==> config.mk <==
export PLATFORM = ihp-sg13g2
export DESIGN_NAME = step_counter_register
export DESIGN_NICKNAME = d
export VERILOG_FILES = /design/src/rtl/matmul_pkg.sv /design/src/rtl/step_wrap_adder.sv /design/src/rtl/step_counter_register.sv
export SDC_FILE = /design/constraint.sdc
export NUM_CORES = 1
export LEC_CHECK = 0
export BUFFER_PORTS_ARGS = -buffer_cell sg13g2_buf_2
export CAP_MARGIN = 20
export CORE_MARGIN = 22
export CORE_UTILIZATION = 42
export DETAILED_ROUTE_END_ITERATION = 8
export SLEW_MARGIN = 25
export SYNTH_ARGS = -nofsm -noshare
export SYNTH_HDL_FRONTEND = slang
export SYNTH_SLANG_ARGS = --single-unit
export TNS_END_PERCENT = 1
==> constraint.sdc <==
create_clock -name clk -period 6.9 [get_ports clk]
set_input_delay 0.345 -clock clk [delete_from_list [all_inputs] [get_ports clk]]
set_output_delay 0.345 -clock clk [all_outputs]
set_load 0.02 [all_outputs]
==> src/rtl/matmul_pkg.sv <==
// Shared constants for the matmul index/address generators.
// Reset value, default address width and wrap targets.
package matmul_pkg;

  localparam int unsigned ADDR_W = 16;
  localparam int unsigned STEP_CNT_RST_VAL = 0;

  typedef enum logic {
    WRAP_TO_ZERO  = 1'b0,
    WRAP_TO_LIMIT = 1'b1
  } wrap_mode_e;

  // Overflow lands at 0, underflow lands back on the limit.
  localparam wrap_mode_e STEP_CNT_UP_WRAP = WRAP_TO_ZERO;
  localparam wrap_mode_e STEP_CNT_DN_WRAP = WRAP_TO_LIMIT;

endpackage

==> src/rtl/step_wrap_adder.sv <==
// Next-value and wrap flag for a stepped, limit-wrapped counter.
// Subtract path exists only with STEP_CNT_DEC_EN defined.
module step_wrap_adder
  import matmul_pkg::*;
#(
  parameter int unsigned WIDTH = ADDR_W
) (
  input  logic [WIDTH-1:0] cur_i,
  input  logic [WIDTH-1:0] step_i,
  input  logic [WIDTH-1:0] limit_i,
  output logic [WIDTH-1:0] inc_nxt_o,
  output logic             inc_wrap_o
`ifdef STEP_CNT_DEC_EN
  ,
  output logic [WIDTH-1:0] dec_nxt_o,
  output logic             dec_wrap_o
`endif
);

  logic [WIDTH:0]   sum;
  logic [WIDTH-1:0] up_tgt;

  // Carry bit kept so limit=all-ones still wraps.
  assign sum        = {1'b0, cur_i} + {1'b0, step_i};
  assign inc_wrap_o = sum > {1'b0, limit_i};
  assign up_tgt     = (STEP_CNT_UP_WRAP == WRAP_TO_ZERO)
                    ? '0 : limit_i;
  assign inc_nxt_o  = inc_wrap_o ? up_tgt : sum[WIDTH-1:0];

`ifdef STEP_CNT_DEC_EN
  logic [WIDTH-1:0] dn_tgt;

  assign dec_wrap_o = cur_i < step_i;
  assign dn_tgt     = (STEP_CNT_DN_WRAP == WRAP_TO_LIMIT)
                    ? limit_i : '0;
  assign dec_nxt_o  = dec_wrap_o ? dn_tgt : cur_i - step_i;
`endif

endmodule

==> src/rtl/step_counter_register.sv <==
// Loadable stepped counter with limit wrap and one-cycle wrap pulse.
// Define STEP_CNT_DEC_EN to add the dec port and down-count path.
module step_counter_register
  import matmul_pkg::*;
#(
  parameter int unsigned      WIDTH   = ADDR_W,
  parameter logic [WIDTH-1:0] RST_VAL = WIDTH'(STEP_CNT_RST_VAL)
) (
  input  logic             clk,
  input  logic             reset_n,
  input  logic             clear,
  input  logic             load_enable,
  input  logic [WIDTH-1:0] data_in,
  input  logic             inc,
`ifdef STEP_CNT_DEC_EN
  input  logic             dec,
`endif
  input  logic [WIDTH-1:0] step,
  input  logic [WIDTH-1:0] limit,
  output logic [WIDTH-1:0] data_out,
  output logic             at_limit,
  output logic             wrap
);

  logic [WIDTH-1:0] data_q, data_d;
  logic             wrap_q, wrap_d;
  logic [WIDTH-1:0] inc_nxt;
  logic             inc_wrap;
`ifdef STEP_CNT_DEC_EN
  logic [WIDTH-1:0] dec_nxt;
  logic             dec_wrap;
`endif

  step_wrap_adder #(
    .WIDTH(WIDTH)
  ) u_add (
    .cur_i     (data_q),
    .step_i    (step),
    .limit_i   (limit),
    .inc_nxt_o (inc_nxt),
    .inc_wrap_o(inc_wrap)
`ifdef STEP_CNT_DEC_EN
    ,
    .dec_nxt_o (dec_nxt),
    .dec_wrap_o(dec_wrap)
`endif
  );

  always_comb begin
    data_d = data_q;
    wrap_d = 1'b0;
    if (clear) begin
      data_d = '0;
    end else if (load_enable) begin
      data_d = data_in;
    end else if (inc) begin
      data_d = inc_nxt;
      wrap_d = inc_wrap;
`ifdef STEP_CNT_DEC_EN
    end else if (dec) begin
      data_d = dec_nxt;
      wrap_d = dec_wrap;
`endif
    end
  end

  always_ff @(posedge clk or negedge reset_n) begin
    if (!reset_n) begin
      data_q <= RST_VAL;
      wrap_q <= 1'b0;
    end else begin
      data_q <= data_d;
      wrap_q <= wrap_d;
    end
  end

  assign data_out = data_q;
  assign wrap     = wrap_q;
  assign at_limit = data_q == limit;

endmodule

==> results of run 1 <==
placed cells by master, fill, tap and decap left out:
| cell | count |
|---|---|
| a21o_1 | 8 |
| a21oi_1 | 20 |
| a221oi_1 | 11 |
| a22oi_1 | 32 |
| and2_1 | 14 |
| and3_1 | 5 |
| and4_1 | 3 |
| and4_2 | 2 |
| buf_1 | 22 |
| buf_2 | 70 |
| buf_4 | 5 |
| dfrbpq_1 | 17 |
| inv_1 | 24 |
| mux2_1 | 5 |
| mux2_2 | 1 |
| nand2_1 | 35 |
| nand2b_1 | 17 |
| nand2b_2 | 1 |
| nand3_1 | 21 |
| nand3b_1 | 5 |
| nand4_1 | 15 |
| nor2_1 | 30 |
| nor2b_1 | 10 |
| nor3_1 | 24 |
| nor4_1 | 5 |
| nor4_2 | 1 |
| o21ai_1 | 50 |
| or2_1 | 4 |
| or2_2 | 4 |
| or3_1 | 2 |
| or3_2 | 3 |
| or4_1 | 2 |
| or4_2 | 2 |
| xnor2_1 | 42 |
| xor2_1 | 10 |
critical path: cells and delay by family (launching register included):
| family | cells | cell delay (ns) |
|---|---|---|
| DFF | 1 | 0.27 |
| xor gates and xnor gates | 1 | 0.21 |
| and+or+nand+nor | 6 | 1.31 |
| AOI/OAI and AO/OA | 6 | 0.92 |
flip-flops by register name (all words and copies together), names as in the netlist:
name      count
wrap          1
data_out     16
cell families after synthesis:
family	after synthesis	synth area share, %
flip-flops	17	14.68
AND/OR/NAND/NOR	205	33.83
XOR/XNOR	52	13.30
buffers and inverters	65	14.33
multiplexers	6	1.951
AO/OA/AOI/OAI	121	21.91
final timing paths:
kind,from,end,slack [ns],cells past startpoint
max,data_out[0]$_DFFE_PN0P_,data_out[13]$_DFFE_PN0P_,4.05,13
min,reset_n,data_out[7]$_DFFE_PN0P_,0.35,1
max in group asynchronous,reset_n,data_out[1]$_DFFE_PN0P_,6.23,2
max reg2reg,data_out[0]$_DFFE_PN0P_,data_out[13]$_DFFE_PN0P_,4.05,13
min in group clk,data_in[6],data_out[6]$_DFFE_PN0P_,0.36,3
min reg2reg,data_out[13]$_DFFE_PN0P_,data_out[13]$_DFFE_PN0P_,0.41,2
synth_stat cells, types with 12 or more instances:
cell / number
inv_1: 21
a21oi_1: 20
nand2b_1: 17
buf_8: 13
xnor2_1: 42
nand3_1: 21
a22oi_1: 32
nor2_1: 30
dfrbpq_1: 17
buf_1: 12
nand4_1: 15
nand2_1: 35
nor3_1: 24
and2_1: 14
o21ai_1: 50
cell type report:
| type | count | area, um^2 |
|---|---|---|
| flip-flops and latches | 17 | 832.8 |
| fillers | 911 | 7312 |
| inverters | 21 | 114.3 |
| clock inverters | 3 | 16.33 |
| repair buffers | 92 | 794.7 |
| multi-input cells | 384 | 4030 |
| clock buffers | 5 | 72.58 |
report_power, final:
| group | internal, mW | switching (mW) |
|---|---|---|
| clock network | 0.0280 | 0.0274 |
| logic | 0.0751 | 0.104 |
| registers | 0.143 | 0.00864 |
| total | 0.247 | 0.140 |
metal layers:
metal	wire length [um]	vias up	share of wire (%)	track usage [%]
Metal1	-	1771	-	-
Metal4	415	2	3.0	0
Metal3	6093	76	45	11.14
Metal5	20	-	0.15	0
Metal2	7093	1567	52	17.89
==> impl_metrics.py, run 1 <==
metrics = {
    "die": {
        "fp.dieW_um": 160.2,
        "die_y_um": 160.2,
        "start_util_pct": 43.09,
        "io_pins": 71,
        "rows": 30,
        "coreArea_mm2": 0.01317,
        "die-area_mm2": 0.02568,
        "taps": 0,
    },
    "clock_tree": {
        "htreeDepth": 2,
        "cts.sinks": 17,
        "insertion_delay_ns": 0.19,
        "clk_pin_slew_ns": 0.05,
        "hold_buffers": 0,
        "cts_tree": "built",
        "ctsResizeCount": 0,
        "root_buffer": "buf_4",
        "cts_buffers": 5,
        "clockBufferDepth": 2,
        "cts_setup_buffers": 0,
    },
    "drt": {
        "drtAntennaViolNets": 0,
        "first_iter_violations": 168,
        "vias": 3416,
        "dr.pass1.iters": 4,
        "drt_wl_total_mm": 13.62,
        "wire_per_inst_um": 26.10,
        "drc": 0,
        "routed_via_density": 6.544,
    },
    "grt": {
        "grt_max_degree": 9,
        "grt_pass1_vias": 3420,
        "grt_pass1_wl_mm": 21.36,
        "antenna_found_initial": 0,
        "gr-total-overflow": 0,
        "grt_usage_pct": 7.059,
    },
    "power_and_ir_drop": {
        "vdd_drop_max_mv": 1.437,
        "totalPowerFinal_mw": 0.3869,
        "powerDensity_mw_per_mm2": 66.02,
        "p_leak_nw": 466.1,
    },
    "worst_setup_path": {
        "crit_type": "register to register",
        "cpPeakStageDelay_ns": 0.35,
        "cp_max_fo": 8,
        "cpMostUsedCell": "nand3_1",
        "cp.arrival_ns": 2.90,
        "required_ns": 6.95,
        "cp-start-kind": "register",
        "end_kind": "register",
        "worstPathCellList": "a22oi_1, or3_2, nand3_1, nand3_1, nand4_1, nand3_1, xor2_1, a21oi_1, a221oi_1, a21o_1, a22oi_1, nand2b_2, o21ai_1",
        "slowest_stage": "nand3_1",
    },
    "placed_design": {
        "hpwlAfterDp_mm": 11.41,
        "io_buffer_count": 70,
        "dpl_worst_slack_ns": 3.886,
        "dpl-instance-area_mm2": 0.005772,
        "place_congestion": 0.5271,
        "place_inst": 514,
    },
    "timing": {
        "finClkSkew_ns": 0.006474,
        "period_minus_slack_ns": 2.852,
        "fmax_mhz": 350.7,
        "fin_crit_sh_pct": 41.33,
        "finalHoldViolCount": 0,
        "fin_setup_tns_ns": 0,
        "worst_pin_slew_ns": 0.4519,
        "setup-violations-final": 0,
        "slew_viol_final": 0,
        "holdWs_ns": 0.3498,
        "rsz0062_at_grt": "false",
        "worst_slack_ns": 4.048,
        "relSlewSlack_pct": 81.98,
        "drv_fanout": 0,
    },
    "finish": {
        "fin_nets": 574,
        "area_delta_synth_final_pct": 3.261,
        "drive_gt1_share_pct": 17.05,
        "n_antenna_cell": 0,
        "utilization_pct": 44.49,
        "final_area_mm2": 0.005861,
        "instances_no_fill": 522,
    },
    "run_status": {
        "status": "completed",
    },
    "synthesis": {
        "syn_area_mm2": 0.005675,
        "synth_cells": 466,
        "synth_warnings": 1,
        "syn_avg_cell_area_um2": 12.18,
        "synth_cell_types": 37,
        "synth_top_area_share_pct": 14.68,
        "synth_top_cell_by_area": "dfrbpq_1",
        "synthTopCellsByArea": "dfrbpq_1, xnor2_1, o21ai_1",
        "synth-seq-cells": 17,
        "yosys_most_used_dff": "dfrbpq_1",
        "synth_nets": 519,
        "ys_seq_area_share_pct": 14.68,
    },
    "min_path": {
        "hold_path_class": "primary input to asynchronous set/reset pin",
    },
    "job": {
        "drv_cap": 0,
    },
}
(Power assumes the default switching activity.)
==> run 2, diff against run 1 <==
clock period = 2.6 ns   (was 6.9 ns; I/O delays follow)
==> impl_metrics.py, run 2 (synthesis gave the netlist of run 1 again) <==
metrics = {
    "drt": {
        "wire_per_inst_um": 25.83,
        "vias": 3579,
        "drt_wl_total_mm": 14.18,
        "drc": 0,
        "drtAntennaViolNets": 0,
        "routed_via_density": 6.519,
        "dr.pass1.iters": 5,
        "first_iter_violations": 274,
    },
    "die": {
        "start_util_pct": 43.09,
        "fp.dieW_um": 160.2,
        "coreArea_mm2": 0.01317,
        "die_y_um": 160.2,
        "rows": 30,
        "io_pins": 71,
        "taps": 0,
        "die-area_mm2": 0.02568,
    },
    "finish": {
        "area_delta_synth_final_pct": 7.289,
        "instances_no_fill": 549,
        "final_common_cell": "buf_2",
        "fin_nets": 601,
        "drive_gt1_share_pct": 18.76,
        "layout_common_cells": "buf_2, o21ai_1, xnor2_1",
        "largest_reg_flops": 16,
        "n_antenna_cell": 0,
        "fillers": 880,
    },
    "timing": {
        "rsz0062_at_grt": "false",
        "drv_fanout": 0,
        "fin_setup_tns_ns": 0,
        "relSlewSlack_pct": 74.08,
        "finClkSkew_ns": 0.01004,
        "finalHoldViolCount": 0,
        "fmax_mhz": 409.0,
        "worst_pin_slew_ns": 0.6500,
        "slew_viol_final": 0,
        "fin_crit_sh_pct": 94.04,
        "period_minus_slack_ns": 2.445,
        "setup-violations-final": 0,
    },
    "clock_tree": {
        "htreeDepth": 2,
        "cts_buffers": 5,
        "cts_tree": "built",
        "root_buffer": "buf_4",
        "clockBufferDepth": 2,
        "cts.sinks": 17,
        "insertion_delay_ns": 0.20,
        "clk_pin_slew_ns": 0.05,
    },
    "worst_setup_path": {
        "end_kind": "register",
        "crit_type": "register to register",
        "required_ns": 2.68,
        "r2r_cells": 15,
        "cp-start-kind": "register",
        "cp_max_fo": 8,
        "cp.arrival_ns": 2.52,
    },
    "power_and_ir_drop": {
        "vdd_drop_max_mv": 4.873,
        "pwr-share-comb_pct": 47.6,
        "p_leak_nw": 460.3,
        "totalPowerFinal_mw": 1.055,
        "power_frac_clock_pct": 14.1,
        "power.internal_mw": 0.6717,
        "power_switching_mw": 0.3828,
        "powerDensity_mw_per_mm2": 173.3,
        "p_sw_share_pct": 36.29,
        "sequentialPowerShare_pct": 38.3,
    },
    "placed_design": {
        "io_buffer_count": 70,
        "place_inst": 529,
        "hpwlAfterDp_mm": 11.70,
        "place_congestion": 0.5263,
    },
    "run_status": {
        "status": "completed",
    },
    "grt": {
        "antenna_found_initial": 0,
        "grt_pass1_vias": 3514,
        "grt_usage_pct": 7.151,
        "gr-total-overflow": 0,
        "grt_pass1_wl_mm": 21.46,
        "grt_max_degree": 9,
    },
    "job": {
        "drv_cap": 0,
    },
    "min_path": {
        "hold_path_class": "primary input to asynchronous set/reset pin",
    },
}
[run 2: cell types whose count changed in the layout (fill, tap and decap cells not counted), sizes merged]
cell / previous run / this run
buf: 97 / 124
[run 2: worst paths after layout]
check                                                 to  slack, ns               startpoint
worst max-delay path            data_out[14]$_DFFE_PN0P_       0.15  data_out[6]$_DFFE_PN0P_
worst min-delay path            data_out[11]$_DFFE_PN0P_       0.12                  reset_n
worst max register to register  data_out[14]$_DFFE_PN0P_       0.15  data_out[6]$_DFFE_PN0P_
worst min register to register   data_out[5]$_DFFE_PN0P_       0.37  data_out[5]$_DFFE_PN0P_
max in group asynchronous        data_out[3]$_DFFE_PN0P_       2.16                  reset_n
min in group clk                 data_out[6]$_DFFE_PN0P_       0.15               data_in[6]
[run 2: layer usage]
| layer | up-vias | track usage (%) | routed length (um) | part of all wire [%] |
|---|---|---|---|---|
| Metal2 | 1632 | 17.48 | 7336 | 52 |
| Metal1 | 1826 | - | - | - |
| Metal4 | 4 | 0 | 505 | 3.6 |
| Metal3 | 117 | 11.77 | 6304 | 44 |
| Metal5 | - | 0 | 34 | 0.24 |
[run 2: worst max-delay path, stage by stage (launching register included)]
cell	delay, ns
dfrbpq_2	0.24
xnor2_1	0.16
nor4_2	0.17
buf_1	0.13
nand3_1	0.15
buf_1	0.17
mux2_1	0.16
nand3b_1	0.10
a21o_1	0.13
o21ai_1	0.14
nand4_1	0.19
a21o_1	0.16
a22oi_1	0.09
buf_2	0.12
o21ai_1	0.07
or3_1	0.14
[run 2: repair_timing]
item,4_1_cts,5_1_grt
endpoints found under the setup margin,10,16
setup buffers,0,12
pin swaps,0,10
gates resized for setup,2,8
hold buffers,0,0
[run 2: stage by stage]
| stage | hold slack [ns] | utilization, % | instance area, um^2 | setup slack, ns |
|---|---|---|---|---|
| after CTS | 0.1096 | 45.33 | 5971 | 0.05303 |
| after detailed placement | 0.3085 | 44.64 | 5880 | -0.01421 |
| after global placement | 0.3102 | 44.64 | 5880 | 0.006414 |
| after floorplan | 0.2270 | - | 5675 | 0.2488 |
| final | 0.1200 | 46.23 | 6089 | 0.1550 |
| after global routing | 0.1091 | 46.23 | 6089 | 0.0006484 |
[run 2: power groups by stage]
stage | Sequential (mW) | Combinational (mW) | Clock (mW)
2_1_floorplan | 0.407 | 0.387 | 0
3_3_place_gp | 0.406 | 0.477 | 0
3_5_place_dp | 0.406 | 0.483 | 0
4_1_cts | 0.402 | 0.486 | 0.150
5_1_grt | 0.407 | 0.553 | 0.160
6_report | 0.404 | 0.502 | 0.149
[run 2: area by class of cell]
class                           count  area, um^2  area share, %
Inverter                           21       114.3          1.877
Timing Repair Buffer              119        1011          16.60
Multi-Input combinational cell    384        4037          66.30
Sequential cell                    17       838.3          13.77
Clock inverter                      3       16.33         0.2682
Clock buffer                        5       72.58          1.192
==> run 3, diff against run 2 <==
CELL_PAD_IN_SITES_DETAIL_PLACEMENT = 1   (was unset)
CELL_PAD_IN_SITES_GLOBAL_PLACEMENT = 1   (was unset)
CORE_UTILIZATION = 40   (was 42)
PLACE_DENSITY_LB_ADDON = 0.1   (was unset)
SKIP_LAST_GASP = 1   (was unset)
==> impl_metrics.py, run 3 (synthesis gave the netlist of run 1 again) <==
metrics = {
    "run_status": {
        "status": "completed",
    },
    "clock_tree": {
        "htreeDepth": 2,
        "hold_buffers": 0,
        "clk_pin_slew_ns": 0.05,
        "clockBufferDepth": 2,
        "insertion_delay_ns": 0.20,
        "cts.sinks": 17,
        "cts_buffers": 5,
        "cts_tree": "built",
        "root_buffer": "buf_4",
    },
    "drt": {
        "drt-metal2-wl_mm": 8.889,
        "first_iter_violations": 130,
        "wl_metal3_mm": 7.212,
        "dr_wl_metal4_um": 411,
        "dr.pass1.iters": 4,
        "drtAntennaViolNets": 0,
        "vias": 3712,
        "wire_per_inst_um": 29.54,
        "drc": 0,
        "drt_wl_total_mm": 16.51,
        "routed_via_density": 6.640,
    },
    "timing": {
        "worst_pin_slew_ns": 0.8054,
        "finalHoldViolCount": 0,
        "setup-violations-final": 0,
        "drv_fanout": 0,
        "relSlewSlack_pct": 67.88,
        "fmax_mhz": 402.9,
        "finClkSkew_ns": 0.01022,
        "slew_viol_final": 0,
        "fin_crit_sh_pct": 95.47,
        "worst_slack_ns": 0.1178,
        "period_minus_slack_ns": 2.482,
    },
    "worst_setup_path": {
        "startpoint": "data_out[1]$_DFFE_PN0P_",
        "worstPathCellList": "a22oi_1, or3_2, nand3_1, and3_2, o21ai_1, nand3_1, xor2_1, a221oi_1, nand4_1, a21o_1, a22oi_1, buf_2, o21ai_1, or3_1",
        "crit_family": "simple AND/OR/NAND/NOR gates",
        "cpPeakStageDelay_ns": 0.22,
        "cp-start-kind": "register",
        "end_kind": "register",
        "required_ns": 2.69,
        "cp_max_fo": 8,
        "r2r_start": "data_out[1]$_DFFE_PN0P_",
        "crit_type": "register to register",
        "worst-path-buf-inv": 1,
        "slowest_stage": "dfrbpq_2",
        "cp.arrival_ns": 2.57,
    },
    "finish": {
        "layout_common_cells": "buf_2, o21ai_1, buf_1",
        "area_delta_synth_final_pct": 9.463,
        "fillers": 1101,
        "register_area_um2": 840.1,
        "n_antenna_cell": 0,
        "final_area_mm2": 0.006213,
        "fin_nets": 611,
        "multiInputGateArea_mm2": 0.004068,
        "final_common_cell": "buf_2",
        "largest_reg_flops": 16,
        "drive_gt1_share_pct": 19.68,
    },
    "die": {
        "die-area_mm2": 0.02661,
        "fp.dieW_um": 163.1,
        "rows": 31,
        "io_pins": 71,
        "coreArea_mm2": 0.01389,
        "start_util_pct": 40.85,
        "die_y_um": 163.1,
        "taps": 0,
    },
    "placed_design": {
        "dpl_worst_slack_ns": -0.03883,
        "hpwlAfterDp_mm": 13.31,
        "dpl-instance-area_mm2": 0.005861,
        "io_buffer_count": 70,
        "place_congestion": 0.5129,
    },
    "grt": {
        "grt_pass1_vias": 3731,
        "antenna_found_initial": 0,
        "grt_pass1_wl_mm": 24.70,
        "grt_usage_pct": 8.091,
        "grt_max_degree": 9,
        "gr-total-overflow": 0,
    },
    "power_and_ir_drop": {
        "p_sw_share_pct": 38.36,
        "powerDensity_mw_per_mm2": 178.3,
        "sequentialPowerShare_pct": 36.3,
        "power_frac_clock_pct": 15.2,
        "pwr-share-comb_pct": 48.5,
        "p_leak_nw": 446.7,
        "vdd_drop_max_mv": 2.927,
        "power_switching_mw": 0.4248,
        "power.internal_mw": 0.6823,
    },
    "job": {
        "drv_cap": 0,
    },
    "min_path": {
        "min_from": "data_in[4]",
        "hold_path_class": "primary input to register",
    },
}
[run 3: cell count changes in the layout (fill, tap and decap cells not counted), sizes merged]
cell	change
buf	+10
[run 3: stage by stage]
step | hold slack [ns] | instances | utilization (%) | power (mW) | setup TNS, ns
after detailed placement | 0.3382 | 526 | 42.18 | 0.9046 | -0.03883
after CTS | 0.1276 | 535 | 42.99 | 1.074 | 0
final | 0.1343 | 559 | 44.72 | 1.108 | 0
after floorplan | 0.2270 | 466 | - | 0.7937 | 0
after global routing | 0.1305 | 559 | 44.72 | 1.174 | -0.06359
after global placement | 0.3352 | 526 | 42.18 | 0.8946 | 0
[run 3: cell type report]
| type | count | area share [%] |
|---|---|---|
| clock inverter | 3 | 0.2629 |
| timing repair buffer | 129 | 17.73 |
| inverter | 21 | 1.840 |
| multi-input combinational | 384 | 65.48 |
| clock buffer | 5 | 1.168 |
| sequential | 17 | 13.52 |
[run 3: worst paths after layout]
| check | end | slack [ns] | depth (start not counted) |
|---|---|---|---|
| min in group asynchronous | data_out[13]$_DFFE_PN0P_ | 0.19 | 1 |
| setup / recovery | data_out[14]$_DFFE_PN0P_ | 0.12 | 14 |
| max in group asynchronous | data_out[7]$_DFFE_PN0P_ | 1.88 | 3 |
| hold reg to reg | data_out[2]$_DFFE_PN0P_ | 0.39 | 2 |
| hold / removal | data_out[4]$_DFFE_PN0P_ | 0.13 | 3 |
| setup reg to reg | data_out[14]$_DFFE_PN0P_ | 0.12 | 14 |
[run 3: repair_timing]
item	in CTS	in global routing
setup endpoints to repair	7	16
gates cloned	0	0
pin swaps	0	19
gates resized for setup	0	18
endpoints found under the hold margin	0	0
setup buffers	1	24
[run 3: power groups by stage]
stage / Combinational [mW] / Clock (mW) / Sequential [mW]
6_report: 0.537 / 0.168 / 0.403
5_1_grt: 0.587 / 0.182 / 0.405
4_1_cts: 0.503 / 0.170 / 0.401
3_5_place_dp: 0.498 / 0 / 0.406
3_3_place_gp: 0.489 / 0 / 0.406
2_1_floorplan: 0.387 / 0 / 0.407
[run 3: worst register-to-register path, stage delays in order (launching register included)]
cell	delay, ns
dfrbpq_2	0.22
a22oi_1	0.16
or3_2	0.15
nand3_1	0.16
and3_2	0.20
o21ai_1	0.11
nand3_1	0.14
xor2_1	0.18
a221oi_1	0.20
nand4_1	0.20
a21o_1	0.17
a22oi_1	0.14
buf_2	0.13
o21ai_1	0.07
or3_1	0.14
[run 3: layer usage]
layer | vias to the layer above | share of wire, % | track usage (%)
Metal5 | - | 0 | 0
Metal4 | 0 | 2.5 | 0.2079
Metal3 | 79 | 44 | 12.89
Metal1 | 1843 | - | -
Metal2 | 1790 | 54 | 20.15
